## config.mk

```make
export PLATFORM = ihp-sg13g2
export DESIGN_NAME = genome_loader
export DESIGN_NICKNAME = d
export VERILOG_FILES = /design/src/rtl/genome_loader_pkg.sv /design/src/rtl/genome_loader.sv
export SDC_FILE = /design/constraint.sdc
export NUM_CORES = 1
export LEC_CHECK = 0
export ABC_AREA = 1
export BUFFER_PORTS_ARGS = -buffer_cell sg13g2_buf_2
export CORE_MARGIN = 20
export CORE_UTILIZATION = 25
export DETAILED_ROUTE_END_ITERATION = 7
export GPL_ROUTABILITY_DRIVEN = 0
export PLACE_DENSITY_LB_ADDON = 0.08
export SLEW_MARGIN = 20
export SYNTH_ARGS = -nofsm -noshare
export SYNTH_HDL_FRONTEND = slang
export SYNTH_SLANG_ARGS = --single-unit
```

## constraint.sdc

```tcl
create_clock -name clk -period 1.46 [get_ports clk]
set_clock_uncertainty 0.2 [all_clocks]
set_input_delay 0.073 -clock clk [delete_from_list [all_inputs] [get_ports clk]]
set_output_delay 0.073 -clock clk [all_outputs]
set_load 0.01 [all_outputs]
```

## src/rtl/genome_loader_pkg.sv

```systemverilog
// genome_loader_pkg -- shared types and constants for the genome loader.
//
// Contents:
//   state_t        : loader FSM states (IDLE, LD_CTRL, LD_G1, LD_G2, RUN, HOLD)
//   WR_SEL/WR_CTRL/WR_G1/WR_G2 : selection-engine write-mode encodings
//   state_wr_mode  : write mode driven to the engine while in a given state
//   cnt_width      : counter width needed to count 0 .. limit-1
package genome_loader_pkg;

  typedef enum logic [2:0] {
    ST_IDLE    = 3'd0,
    ST_LD_CTRL = 3'd1,
    ST_LD_G1   = 3'd2,
    ST_LD_G2   = 3'd3,
    ST_RUN     = 3'd4,
    ST_HOLD    = 3'd5
  } state_t;

  localparam logic [1:0] WR_SEL  = 2'b00;
  localparam logic [1:0] WR_CTRL = 2'b01;
  localparam logic [1:0] WR_G1   = 2'b10;
  localparam logic [1:0] WR_G2   = 2'b11;

  // Only the three load states write into the engine; every other state
  // leaves it in select/run mode.
  function automatic logic [1:0] state_wr_mode(input state_t st);
    case (st)
      ST_LD_CTRL: return WR_CTRL;
      ST_LD_G1:   return WR_G1;
      ST_LD_G2:   return WR_G2;
      default:    return WR_SEL;
    endcase
  endfunction

  function automatic int cnt_width(input int limit);
    return (limit < 2) ? 1 : $clog2(limit);
  endfunction

endpackage

```

## src/rtl/genome_loader.sv

```systemverilog
// genome_loader -- sequences one selection-engine operation per request:
// writes the control word, fetches two parent genomes from genome memory
// and streams them into the engine, waits for the engine to finish and
// holds the result until it is consumed.
//
// Ports:
//   clk, rst                       : clock, synchronous active-high reset
//   req_valid/req_ready            : request handshake (ready only in IDLE)
//   req_ctrl, req_addr1, req_addr2 : control word and parent genome addresses
//   mem_rd_en/mem_rd_addr          : genome memory read request
//   mem_rd_data                    : read data, valid 1 cycle after mem_rd_en
//   pe_wr_mode, pe_data_in         : write port into the selection engine
//   pe_data_out, pe_done           : engine result and completion strobe
//   res_valid/res_ready            : result handshake
//   res_data, res_timeout          : result word and watchdog flag
//
// Optional build macro GLOADER_TIMEOUT_EN: adds a RUN watchdog that forces
// a zero result with res_timeout=1 after TIMEOUT_CYC cycles without
// pe_done. Without it RUN waits indefinitely and res_timeout is tied 0.
module genome_loader
  import genome_loader_pkg::*;
#(
  parameter int WORD_SZ     = 64,
  parameter int ADDR_W      = 8,
  parameter int TIMEOUT_CYC = 1024
) (
  input  logic               clk,
  input  logic               rst,
  input  logic               req_valid,
  output logic               req_ready,
  input  logic [WORD_SZ-1:0] req_ctrl,
  input  logic [ADDR_W-1:0]  req_addr1,
  input  logic [ADDR_W-1:0]  req_addr2,
  output logic               mem_rd_en,
  output logic [ADDR_W-1:0]  mem_rd_addr,
  input  logic [WORD_SZ-1:0] mem_rd_data,
  output logic [1:0]         pe_wr_mode,
  output logic [WORD_SZ-1:0] pe_data_in,
  input  logic [WORD_SZ-1:0] pe_data_out,
  input  logic               pe_done,
  output logic               res_valid,
  input  logic               res_ready,
  output logic [WORD_SZ-1:0] res_data,
  output logic               res_timeout
);

  state_t state_reg;
  state_t state_next;

  logic [WORD_SZ-1:0] ctrl_reg;
  logic [ADDR_W-1:0]  addr1_reg;
  logic [ADDR_W-1:0]  addr2_reg;
  logic [WORD_SZ-1:0] res_data_reg;
  logic               accept;
  logic               timeout_hit;

  assign accept = (state_reg == ST_IDLE) && req_valid;

`ifdef GLOADER_TIMEOUT_EN
  localparam int CNT_W = cnt_width(TIMEOUT_CYC);
  localparam logic [CNT_W-1:0] CNT_LAST = CNT_W'(TIMEOUT_CYC - 1);

  logic [CNT_W-1:0] run_cnt_reg;
  logic             res_timeout_reg;

  // run_cnt_reg is 0 on the first RUN cycle, so reaching CNT_LAST without
  // pe_done means TIMEOUT_CYC RUN cycles have elapsed.
  assign timeout_hit = (state_reg == ST_RUN) && (run_cnt_reg == CNT_LAST) && !pe_done;

  always_ff @(posedge clk) begin
    if (rst) begin
      run_cnt_reg <= '0;
    end else if (state_reg != ST_RUN) begin
      run_cnt_reg <= '0;
    end else if (run_cnt_reg != CNT_LAST) begin
      run_cnt_reg <= run_cnt_reg + 1'b1;
    end
  end

  always_ff @(posedge clk) begin
    if (rst) begin
      res_timeout_reg <= 1'b0;
    end else if (state_reg == ST_RUN) begin
      if (pe_done) begin
        res_timeout_reg <= 1'b0;
      end else if (timeout_hit) begin
        res_timeout_reg <= 1'b1;
      end
    end
  end

  assign res_timeout = res_timeout_reg;
`else
  assign timeout_hit = 1'b0;
  assign res_timeout = 1'b0;
`endif

  // State register
  always_ff @(posedge clk) begin
    if (rst) begin
      state_reg <= ST_IDLE;
    end else begin
      state_reg <= state_next;
    end
  end

  // Next-state logic. pe_done only matters in RUN; elsewhere it is ignored.
  always_comb begin
    state_next = state_reg;
    case (state_reg)
      ST_IDLE:    if (req_valid) state_next = ST_LD_CTRL;
      ST_LD_CTRL: state_next = ST_LD_G1;
      ST_LD_G1:   state_next = ST_LD_G2;
      ST_LD_G2:   state_next = ST_RUN;
      ST_RUN:     if (pe_done || timeout_hit) state_next = ST_HOLD;
      // Leaving HOLD goes to IDLE first, so a request can never be taken
      // in the same cycle the result is consumed.
      ST_HOLD:    if (res_ready) state_next = ST_IDLE;
      default:    state_next = ST_IDLE;
    endcase
  end

  // Outputs decoded from state. Memory reads are issued one state ahead of
  // the state that forwards the data, matching the 1-cycle read latency.
  always_comb begin
    req_ready   = 1'b0;
    res_valid   = 1'b0;
    pe_wr_mode  = state_wr_mode(state_reg);
    pe_data_in  = '0;
    mem_rd_en   = 1'b0;
    mem_rd_addr = '0;
    case (state_reg)
      ST_IDLE: req_ready = 1'b1;
      ST_LD_CTRL: begin
        pe_data_in  = ctrl_reg;
        mem_rd_en   = 1'b1;
        mem_rd_addr = addr1_reg;
      end
      ST_LD_G1: begin
        pe_data_in  = mem_rd_data;
        mem_rd_en   = 1'b1;
        mem_rd_addr = addr2_reg;
      end
      ST_LD_G2: pe_data_in = mem_rd_data;
      ST_HOLD:  res_valid = 1'b1;
      default: ;
    endcase
  end

  // Request capture
  always_ff @(posedge clk) begin
    if (rst) begin
      ctrl_reg  <= '0;
      addr1_reg <= '0;
      addr2_reg <= '0;
    end else if (accept) begin
      ctrl_reg  <= req_ctrl;
      addr1_reg <= req_addr1;
      addr2_reg <= req_addr2;
    end
  end

  // Result capture; untouched outside RUN so it stays stable through HOLD.
  always_ff @(posedge clk) begin
    if (rst) begin
      res_data_reg <= '0;
    end else if (state_reg == ST_RUN) begin
      if (pe_done) begin
        res_data_reg <= pe_data_out;
      end else if (timeout_hit) begin
        res_data_reg <= '0;
      end
    end
  end

  assign res_data = res_data_reg;

endmodule
```

== Word-level counts from Yosys, hierarchy flattened ==
Index checks and enable logic that the tools add are counted.

* Bits in registers: 147
* Output and inout bits: 142

* Eq/ne operators: 8
* Multiplexer cells: 11
* Reductions and logical operators: 6

{| class="wikitable"
|+ Operators by type and width
! kind !! count
|-
| 64-bit one-hot mux with 2 select lines || 1
|-
| 64-bit two-way mux || 1
|-
| 3-bit one-hot mux with 6 select lines || 1
|-
| 8-bit one-hot mux with 2 select lines || 1
|-
| 3-bit two-way mux || 3
|-
| 3-bit by 2-bit == test with 1-bit output (second input constant) || 2
|-
| 3-bit == test (second input constant) || 2
|-
| 2-bit != test (second input constant) || 3
|-
| 2-bit one-hot mux with 3 select lines || 1
|-
| 2-bit OR reduction || 2
|-
| 3-bit by 1-bit == test with 1-bit output (second input constant) || 1
|-
| 3-bit logical NOT || 1
|-
| 1-bit two-way mux || 3
|-
| 3-bit AND reduction || 1
|-
| 2-bit AND reduction || 1
|-
| 1-bit logical AND || 1
|}

== Longest topological paths before layout ==
Gate-level depths: netlist of run 1.

* Depth in word-level cells: 3
* Gate-level depth with buffers: 8
* Mapped depth without buffers: 6

== Least setup slack after synthesis of run 1 ==
OpenSTA, ideal clock, no wires.

* Kind: register to register
* Start point: register state_reg[2]
* End point: register ctrl_reg[27]
* Setup time: 0.122 ns
* Arrival: 0.817 ns
* Setup slack: 0.321 ns
* Stages on the path, launching flop included: 9
* Buffers on the path: 4
* Period minus slack after synthesis: 1.139 ns
* Cell sequence: dfrbpq_1 buf_8 nor3_2 nand2_1 buf_4 buf_16 buf_8 o21ai_1 a21oi_1

* Cells in the longest elaborated chain, start to end: 2

{| class="wikitable"
|+ RTL lines
! element !! RTL line !! source
|-
| from (decl) || genome_loader.sv:47 || <nowiki>state_t state_reg;</nowiki>
|-
| from (signal assigned) || genome_loader.sv:103 || <nowiki>state_reg <= state_next;</nowiki>
|-
| 3-bit logical NOT || genome_loader.sv:57 || <nowiki>assign accept = (state_reg == ST_IDLE) && req_valid;</nowiki>
|-
| 1-bit logical AND || genome_loader.sv:57 ||
|-
| to (signal assigned) || genome_loader.sv:157 || <nowiki>ctrl_reg <= req_ctrl;</nowiki>
|-
| to (decl) || genome_loader.sv:50 || <nowiki>logic [WORD_SZ-1:0] ctrl_reg;</nowiki>
|}

No other way between the ends.
A chain may end at the register's enable or synchronous reset.

== Final worst setup path of run 1 ==
* Start point: register state_reg[0]
* End point: output pe_data_in[31]

* Cells in the longest elaborated chain, start to end: 3
* Elaborated cells on any way between the ends: 5
* Those cells by class: eq/ne (3); mux (1); reduce/logical (1)

{| class="wikitable"
|+ RTL lines
! element !! RTL line !! source
|-
| 3-bit by 2-bit == test with 1-bit output || genome_loader.sv:132 || <nowiki>case (state_reg)</nowiki>
|-
| 2-bit OR reduction (no source line) || n/a ||
|-
| 64-bit one-hot mux with 2 select lines * || genome_loader.sv:132 ||
|-
| to (decl) || genome_loader.sv:38 || <nowiki>output logic [WORD_SZ-1:0] pe_data_in,</nowiki>
|}

Every way passes the cells marked *; elsewhere a longest branch is shown, timed or not.

==> impl_metrics.py, run 1 <==
metrics = {
    "logic_synthesis": {
        "synth_area_um2": 12900,
        "yosysMostFrequentCell": "o21ai_1",
        "ys_types": 21,
        "syn_avg_cell_area_um2": 15.7,
        "netlist_instances": 825,
        "yosys.area.top_type": "dfrbpq_1",
        "ys_top_cells_by_area": "dfrbpq_1 56%, o21ai_1 15%, a21oi_1 10%",
        "yosys_most_used_dff": "dfrbpq_1",
        "synth_top_area_share_pct": 55.8,
        "yosysWarnings": 1,
        "synth_commonest_cells": "216 x o21ai_1, 153 x inv_1, 147 x dfrbpq_1",
        "synth-seq-cells": 147,
        "yosysSeqAreaShare_pct": 55.8,
    },
    "sta": {
        "drv_fanout": 1,
        "setup_slack_ns": -0.0699,
        "rsz0062_at_grt": "yes",
        "min_period_ns": 1.53,
        "hold_viol": 0,
        "fmax_mhz": 654,
        "worst_pin_slew_ns": 0.171,
        "slew_headroom_pct": 93.2,
        "finalCritPeriodShare_pct": 105,
        "setup_violations": 22,
        "finalSetupTns_ns": -0.440,
        "drv_slew": 0,
    },
    "route": {
        "wl_metal3_um": 20700,
        "routedLengthmetal2_um": 18900,
        "finalWirelength_um": 39600,
        "vias": 7572,
        "drt-pass1-iter-count": 4,
        "wl_metal4_um": 73,
        "drt_iter0_drc": 196,
        "drc": 0,
        "wl_per_cell_um": 24.6,
        "routed_via_density": 4.70,
        "ant_nets": 0,
    },
    "layout": {
        "drive_gt1_share_pct": 31.1,
        "design_area_um2": 22300,
        "num_antenna_cells": 0,
        "post-route-util_pct": 44.1,
        "fillCellCount": 3175,
        "syn_to_final_growth_pct": 72.8,
        "layout.nets": 1812,
    },
    "critical_path": {
        "required_ns": 1.19,
        "max_stage_delay_ns": 0.20,
        "critPathSlowestCell": "dfrbpq_2",
        "critPathCaptureType": "output port",
        "start_kind": "register",
        "cpMostUsedCell": "buf_2",
        "arrival_ns": 1.26,
        "path_max_fanout": 7,
        "path_cells": "inv_4 -> nor2_2 -> nand2_2 -> buf_8 -> buf_16 -> buf_2 -> o21ai_1 -> buf_2",
        "critical_path_class": "reg2out",
    },
    "global_routing": {
        "overflow": 0,
        "grt_pass1_vias": 8166,
        "grt_first_pass_wirelength_um": 58600,
        "grt_max_degree": 17,
        "grt_util_all_layers_pct": 7.18,
        "grt_antenna_before_repair": 0,
    },
    "placed_design": {
        "place_ws_ns": 0.0827,
        "io_buffers": 353,
        "hpwl_um": 31300,
        "placed_cell_area_um2": 17300,
    },
    "power_and_ir_drop": {
        "power.total_mw": 17.5,
        "p_leak_nw": 1930,
        "vdd_drop_max_mv": 12.6,
        "p_per_area_nw_per_um2": 786,
    },
    "clocking": {
        "clockRootBuffer": "buf_8",
        "cts.sinks": 147,
        "h-tree-depth": 5,
        "clock_latency_ns": 0.37,
        "cts_tree": "built",
        "cts_max_path_buffers": 3,
        "numCtsBuffers": 49,
        "cts.clk_slew.worst_paths_ns": 0.03,
    },
    "floorplan": {
        "taps": 0,
        "ios": 355,
        "die_y_um": 267,
        "core_um2": 50600,
        "die_x_um": 267,
        "num_rows": 59,
        "dieArea_um2": 71400,
        "start_util_pct": 25.5,
    },
    "status": {
        "violations": "max-fanout violations, negative setup slack",
        "run_status": "complete, but fails checks",
    },
    "run": {
        "max_cap_viol_count": 0,
    },
    "min_path": {
        "min_path_type": "in2reg",
    },
}
-- final timing paths --
path | start | cells past startpoint | slack, ns | endpoint
worst max-delay path | state_reg[0] | 8 | -0.07 | pe_data_in[31]
worst min-delay path | rst | 3 | 0.03 | state_reg[1]
worst max register to register | state_reg[0] | 10 | 0 | res_data[63]
worst min register to register | res_data[22] | 2 | 0.08 | res_data[22]
-- power breakdown --
part	switching (mW)	internal, mW
registers	0.230	6.95
logic	2.82	2.77
clock network	1.49	3.27
-- worst max-delay path, delay by kind of cell (launching register included) --
kind / cells / cell delay [ns]
AOI/OAI and AO/OA: 1 / 0.12
and+or+nand+nor: 2 / 0.15
buffers and inverters: 5 / 0.42
DFF: 1 / 0.20
-- cell usage in the layout, fill, tap and decap left out, types with 5 or more instances in the layout --
cell type / Yosys / final
o21ai_1: 216 / 216
nand2_1: 78 / 75
a21oi_1: 145 / 145
buf_2: 8 / 373
nand3_1: 5 / 5
tiehi: 1 / 147
dlygate4sd3_1: 0 / 148
buf_8: 4 / 59
buf_4: 35 / 31
inv_1: 153 / 162
buf_16: 1 / 22
buf_1: 18 / 59
dfrbpq_1: 147 / 144
-- through the flow --
stage               hold slack (ns)  instances
CTS                          0.0134       1602
detailed placement           0.0105       1368
global route                 0.0261       1610
global placement            0.00751       1368
finish                       0.0335       1610
floorplan                   -0.0743        971
-- layer usage --
metal | vias up | global-route usage (%) | share of wire (%)
Metal5 | - | 0 | 0
Metal4 | 0 | 0 | 0.18
Metal3 | 20 | 13.6 | 52
Metal2 | 3333 | 15.2 | 48
Metal1 | 4219 | - | -
-- what timing repair did --
item | in CTS | in global routing
endpoints found under the hold margin | 147 | 0
hold buffers | 148 | 0
setup buffers | 24 | 13
pin swaps | 8 | 31
endpoints found under the setup margin | 74 | 166
resized for setup | 64 | 74
-- kinds of logic (layout without fill, tap and decap cells) --
logic type             count (synthesis)  count (layout)  synth area share (%)
AOI/OAI and AO/OA                    362             362                  25.4
other                                  2             148                 0.112
and+or+nand+nor                       95              95                  5.62
buffers and inverters                219             858                  13.0
DFF                                  147             147                  55.8
-- final cells by class --
cell class / instances / area (um^2) / area share [%]
sequential: 147 / 7210 / 32.3
inverter: 153 / 851 / 3.81
clock inverter: 13 / 70.8 / 0.317
clock buffer: 49 / 1500 / 6.74
tie: 148 / 1070 / 4.81
multi-input combinational: 457 / 4040 / 18.1
timing repair buffer: 643 / 7560 / 33.9
No activity file was read; power rests on OpenSTA's default activity.
==> run 2: changes to the inputs <==
==> constraint.sdc (replaced) <==
create_clock -name clk -period 1.46 [get_ports clk]
set_clock_uncertainty 0.2 [all_clocks]
set_input_delay 0 -clock clk [delete_from_list [all_inputs] [get_ports clk]]
set_output_delay 0 -clock clk [all_outputs]
set_load 0.01 [all_outputs]
==> run 2 against run 1 <==
Effect of this change: the flow still finishes with violations (max-fanout violations, negative setup slack); largest cell class unchanged; worst setup slack better by 0.054 ns; non-clock buffer count up 77; clock-buffer cell count unchanged; combinational power down 2%; power down 0.52%; critical endpoint is now state_reg[2].
==> impl_metrics.py, run 2 (synthesis gave the netlist of run 1 again) <==
metrics = {
    "critical_path": {
        "critical_path_class": "reg2reg",
        "cpMostUsedCell": "buf_1",
        "critPathSlowestCell": "dfrbpq_2",
        "path_max_fanout": 2,
        "path_cells": "inv_4 -> nor2_2 -> buf_1 -> buf_1 -> buf_1 -> buf_1 -> buf_1 -> buf_1 -> buf_1 -> buf_1 -> nand3_1 -> nand3_1 -> nor2b_1 -> nor3_1",
        "cp_num_buf_inv": 9,
        "cp_top_family": "buffers and inverters",
        "required_ns": 1.50,
        "arrival_ns": 1.51,
        "critPathCaptureType": "register",
        "max_stage_delay_ns": 0.20,
        "start_kind": "register",
    },
    "power_and_ir_drop": {
        "combPwrFrac_pct": 31.5,
        "p_per_area_nw_per_um2": 743,
        "power_frac_seq_pct": 41.2,
        "p_int_mw": 12.9,
        "power_switching_share_pct": 25.9,
        "p_switching_mw": 4.52,
        "clkPwrFrac_pct": 27.3,
        "vdd_drop_max_mv": 10.6,
        "p_leak_nw": 1890,
    },
    "route": {
        "wl_per_cell_um": 24.1,
        "ant_nets": 0,
        "drt-pass1-iter-count": 6,
        "drt_iter0_drc": 240,
        "routed_via_density": 4.68,
        "drc": 0,
        "finalWirelength_um": 40600,
        "vias": 7894,
    },
    "layout": {
        "design_area_um2": 23500,
        "post-route-util_pct": 46.3,
        "fillCellCount": 3071,
        "layout_commonest_cell": "buf_2",
        "layout_common_cells": "383 x buf_2, 231 x dlygate4sd3_1, 216 x o21ai_1",
        "multiInputGateArea_um2": 4030,
        "num_antenna_cells": 0,
        "drive_gt1_share_pct": 29.4,
        "layout.nets": 1889,
        "syn_to_final_growth_pct": 81.7,
        "seq_area_um2": 7210,
    },
    "clocking": {
        "numCtsBuffers": 49,
        "cts.sinks": 147,
        "clock_latency_ns": 0.36,
        "clockRootBuffer": "buf_8",
        "cts_max_path_buffers": 3,
        "cts.clk_slew.worst_paths_ns": 0.03,
        "cts_tree": "built",
        "h-tree-depth": 5,
    },
    "sta": {
        "drv_fanout": 1,
        "hold_viol": 0,
        "setup_violations": 2,
        "rsz0062_at_grt": "yes",
        "slew_headroom_pct": 93.0,
        "setup_slack_ns": -0.0157,
        "fmax_mhz": 678,
        "min_period_ns": 1.48,
        "drv_slew": 0,
        "finalCritPeriodShare_pct": 101,
        "worst_pin_slew_ns": 0.176,
    },
    "global_routing": {
        "grt_max_degree": 17,
        "grt_antenna_before_repair": 0,
        "grt_util_all_layers_pct": 7.40,
        "overflow": 0,
        "grt_first_pass_wirelength_um": 60400,
        "grt_pass1_vias": 8490,
    },
    "placed_design": {
        "placed_cell_area_um2": 17400,
        "hpwl_um": 31500,
        "place_ws_ns": 0.0823,
        "io_buffers": 353,
    },
    "run": {
        "max_cap_viol_count": 0,
    },
    "floorplan": {
        "ios": 355,
        "die_x_um": 267,
        "dieArea_um2": 71400,
        "core_um2": 50600,
        "taps": 0,
        "die_y_um": 267,
        "num_rows": 59,
        "start_util_pct": 25.5,
    },
    "min_path": {
        "min_path_type": "in2out",
    },
    "status": {
        "violations": "max-fanout violations, negative setup slack",
        "run_status": "complete, but fails checks",
    },
}
run 2: changes by cell type in the layout (fill, tap and decap cells not counted):
cell and delta:
buf_1 -3, buf_16 -2, buf_2 +10, inv_2 -1, nor2_1 +1, nor3_2 -1, dlygate4sd3_1 +83, nor2_2 -1
nor3_1 +1, inv_4 +1, buf_4 -10, buf_8 -1
run 2: worst min-delay path, delay by kind of cell:
family          cells  cell delay, ns
compound gates      1            0.04
buf+inv             2            0.14
simple gates        1            0.04
run 2: power groups by stage:
stage	Clock, mW	Sequential [mW]	Combinational, mW
floorplan	0	7.23	2.46
global placement	0	7.24	4.34
detailed placement	0	7.24	4.35
CTS	4.88	7.20	5.10
global route	5.07	7.25	6.08
finish	4.76	7.19	5.49
run 2: worst paths after layout:
check                                      end  slack, ns  depth (start not counted)             from
worst max register to register    state_reg[2]      -0.02                         14     state_reg[0]
worst min register to register    addr1_reg[1]       0.08                          2     addr1_reg[1]
worst max-delay path              state_reg[2]      -0.02                         14     state_reg[0]
worst min-delay path            pe_data_in[44]       0.02                          4  mem_rd_data[44]
run 2: routing by layer:
| layer | up-vias | GRT usage [%] | wire (um) |
|---|---|---|---|
| Metal1 | 4364 | - | - |
| Metal2 | 3449 | 16.3 | 19700 |
| Metal3 | 77 | 13.5 | 20500 |
| Metal4 | 4 | 0 | 389 |
| Metal5 | - | 0 | 16 |
run 2: cell type report:
type	instances	share of cell area [%]
inverters	153	3.64
clock inverters	13	0.302
tie cells	148	4.58
flip-flops and latches	147	30.7
clock buffers	49	6.41
repair buffers	720	37.2
multi-input cells	457	17.2
run 2: through the flow:
| stage | hold slack [ns] | instances | setup TNS, ns | total power, mW |
|---|---|---|---|---|
| 2_1_floorplan | -0.147 | 971 | 0 | 9.70 |
| 3_3_place_gp | -0.0516 | 1370 | 0 | 11.6 |
| 3_5_place_dp | -0.0483 | 1370 | 0 | 11.6 |
| 4_1_cts | 0.00168 | 1678 | -0.0273 | 17.2 |
| 5_1_grt | 0.00225 | 1687 | -6.09 | 18.4 |
| 6_report | 0.0161 | 1687 | -0.0296 | 17.4 |
run 2: timing repair:
| action | 4_1_cts | 5_1_grt |
|---|---|---|
| resized for setup | 41 | 63 |
| hold endpoints to repair | 147 | 2 |
| setup endpoints to repair | 74 | 186 |
| setup buffers | 18 | 8 |
| hold buffers | 229 | 2 |
| pin swaps | 7 | 23 |
==> run 3: changes to the inputs <==
--- a/config.mk
+++ b/config.mk
@@ -11,6 +11,7 @@
 export CORE_UTILIZATION = 25
 export DETAILED_ROUTE_END_ITERATION = 7
 export GPL_ROUTABILITY_DRIVEN = 0
+export GPL_TIMING_DRIVEN = 0
 export PLACE_DENSITY_LB_ADDON = 0.08
 export SLEW_MARGIN = 20
 export SYNTH_ARGS = -nofsm -noshare
==> run 3 against run 2 <==
Effect of this change: the run still ends with max-fanout violations, negative setup slack unresolved; power rose by 12%; die area did not move; sequential power barely moved; critical path depth fell by 5; clock power barely moved; routed wire length rose by 15%; fmax fell by 1.6%; worst setup slack got worse by 0.024 ns; sequential share of layout area fell by 2.7 points; non-clock buffer count rose by 44; via count rose by 2.1%; register-to-register slack improved by 0.06 ns.
==> impl_metrics.py, run 3 (synthesis gave the netlist of run 1 again) <==
metrics = {
    "floorplan": {
        "num_rows": 59,
        "start_util_pct": 25.5,
        "core_um2": 50600,
        "dieArea_um2": 71400,
        "die_x_um": 267,
        "taps": 0,
        "ios": 355,
        "die_y_um": 267,
    },
    "status": {
        "run_status": "complete, but fails checks",
        "violations": "max-fanout violations, negative setup slack",
    },
    "layout": {
        "layout.nets": 1933,
        "fillCellCount": 2943,
        "syn_to_final_growth_pct": 99.1,
        "multiInputGateArea_um2": 4230,
        "layout_commonest_cell": "buf_2",
        "num_antenna_cells": 0,
        "seq_area_um2": 7200,
        "layout_common_cells": "370 x buf_2, 231 x dlygate4sd3_1, 216 x o21ai_1",
        "post-route-util_pct": 50.8,
        "drive_gt1_share_pct": 33.3,
    },
    "global_routing": {
        "grt_first_pass_wirelength_um": 67100,
        "grt_use_metal3_pct": 14.9,
        "grt_use_metal4_pct": 0,
        "grt.metal2_usage_pct": 18.9,
        "grt_antenna_before_repair": 0,
        "grt_max_degree": 17,
        "top_usage_layer": "Metal2",
        "grt_pass1_vias": 8855,
        "grt_util_all_layers_pct": 8.36,
        "overflow": 0,
    },
    "clocking": {
        "clockRootBuffer": "buf_8",
        "h-tree-depth": 5,
        "cts.clk_slew.worst_paths_ns": 0.03,
        "cts_tree": "built",
        "numCtsBuffers": 49,
        "cts_max_path_buffers": 3,
        "cts.sinks": 147,
        "clock_latency_ns": 0.37,
    },
    "sta": {
        "drv_fanout": 1,
        "min_period_ns": 1.50,
        "setup_violations": 31,
        "finalSetupTns_ns": -0.559,
        "finalCritPeriodShare_pct": 103,
        "slew_headroom_pct": 88.6,
        "worst_pin_slew_ns": 0.285,
        "hold_slack_ns": 0.0135,
        "rsz0062_at_grt": "yes",
        "hold_viol": 0,
        "fmax_mhz": 667,
        "setup_slack_ns": -0.0398,
        "drv_slew": 0,
    },
    "run": {
        "max_cap_viol_count": 0,
    },
    "min_path": {
        "min_path_type": "in2out",
    },
    "placed_design": {
        "hpwl_um": 35500,
        "place_ws_ns": -0.428,
        "io_buffers": 353,
    },
    "route": {
        "drt-pass1-iter-count": 4,
        "finalWirelength_um": 46700,
        "wl_per_cell_um": 27.0,
        "ant_nets": 0,
        "drc": 0,
        "drt_iter0_drc": 253,
        "routed_via_density": 4.65,
        "vias": 8057,
    },
    "power_and_ir_drop": {
        "power.total_mw": 19.6,
        "p_leak_nw": 1810,
        "p_per_area_nw_per_um2": 761,
        "vdd_drop_max_mv": 21.3,
    },
    "critical_path": {
        "rrSetupSlack_ns": 0.04,
        "reg2reg_depth": 11,
        "required_ns": 1.26,
        "path_max_fanout": 8,
        "reg2reg_from": "state_reg[2]",
        "arrival_ns": 1.30,
        "critical_path_class": "reg2out",
        "crit_start": "state_reg[0]",
        "critPathCaptureType": "output port",
        "start_kind": "register",
        "crit_path_end": "pe_data_in[29]",
        "r2r_end": "ctrl_reg[32]",
    },
}
run 3: changes by cell type in the layout (fill, tap and decap cells not counted), sizes merged:
cell,change
buf,+44
run 3: repair_timing:
item | in CTS | in global routing
pin swaps | 15 | 49
resized for setup | 115 | 168
setup endpoints to repair | 189 | 182
hold buffers | 232 | 0
setup buffers | 15 | 40
endpoints found under the hold margin | 147 | 0
run 3: cell type report:
type / instances / area share (%)
Buffer: 63 / 5.45
Clock buffer: 49 / 5.85
Clock inverter: 13 / 0.275
Inverter: 153 / 3.35
Multi-Input combinational cell: 457 / 16.5
Sequential cell: 147 / 28.0
Tie cell: 148 / 4.18
Timing Repair Buffer: 701 / 36.4
run 3: metal layers:
metal	part of all wire (%)	wire (um)
Metal5	0	0
Metal4	0.87	406
Metal3	48	22600
Metal2	51	23600
run 3: power by group:
| group | switching, mW | internal, mW |
|---|---|---|
| registers | 0.227 | 6.95 |
| logic | 3.37 | 4.25 |
| clock network | 1.50 | 3.27 |
run 3: metrics by stage:
step	cell area (um^2)	std cells
after CTS	23800	1693
after global placement	17200	1324
final	25700	1731
after floorplan	14000	971
after detailed placement	17600	1386
after global routing	25700	1731
run 3: worst max-delay path, cell delays in order (launching register included):
cell and delay (ns):
dfrbpq_2 0.21, inv_4 0.03, nor2_2 0.06, nand2_2 0.06, buf_8 0.09, buf_1 0.10
buf_8 0.09, buf_8 0.08, o21ai_1 0.10, buf_2 0.11
run 3: how the worst min path moves through the flow:
stage | from | endpoint | slack (ns) | cells after the start
finish | mem_rd_data[6] | pe_data_in[6] | 0.01 | 4
global placement | rst | state_reg[1] | -0.06 | 2
detailed placement | rst | state_reg[1] | -0.06 | 2
global route | pe_data_out[13] | res_data[13] | 0.002 | 4
floorplan | rst | state_reg[1] | -0.15 | 1
CTS | req_addr2[5] | addr2_reg[5] | 0.00003 | 4
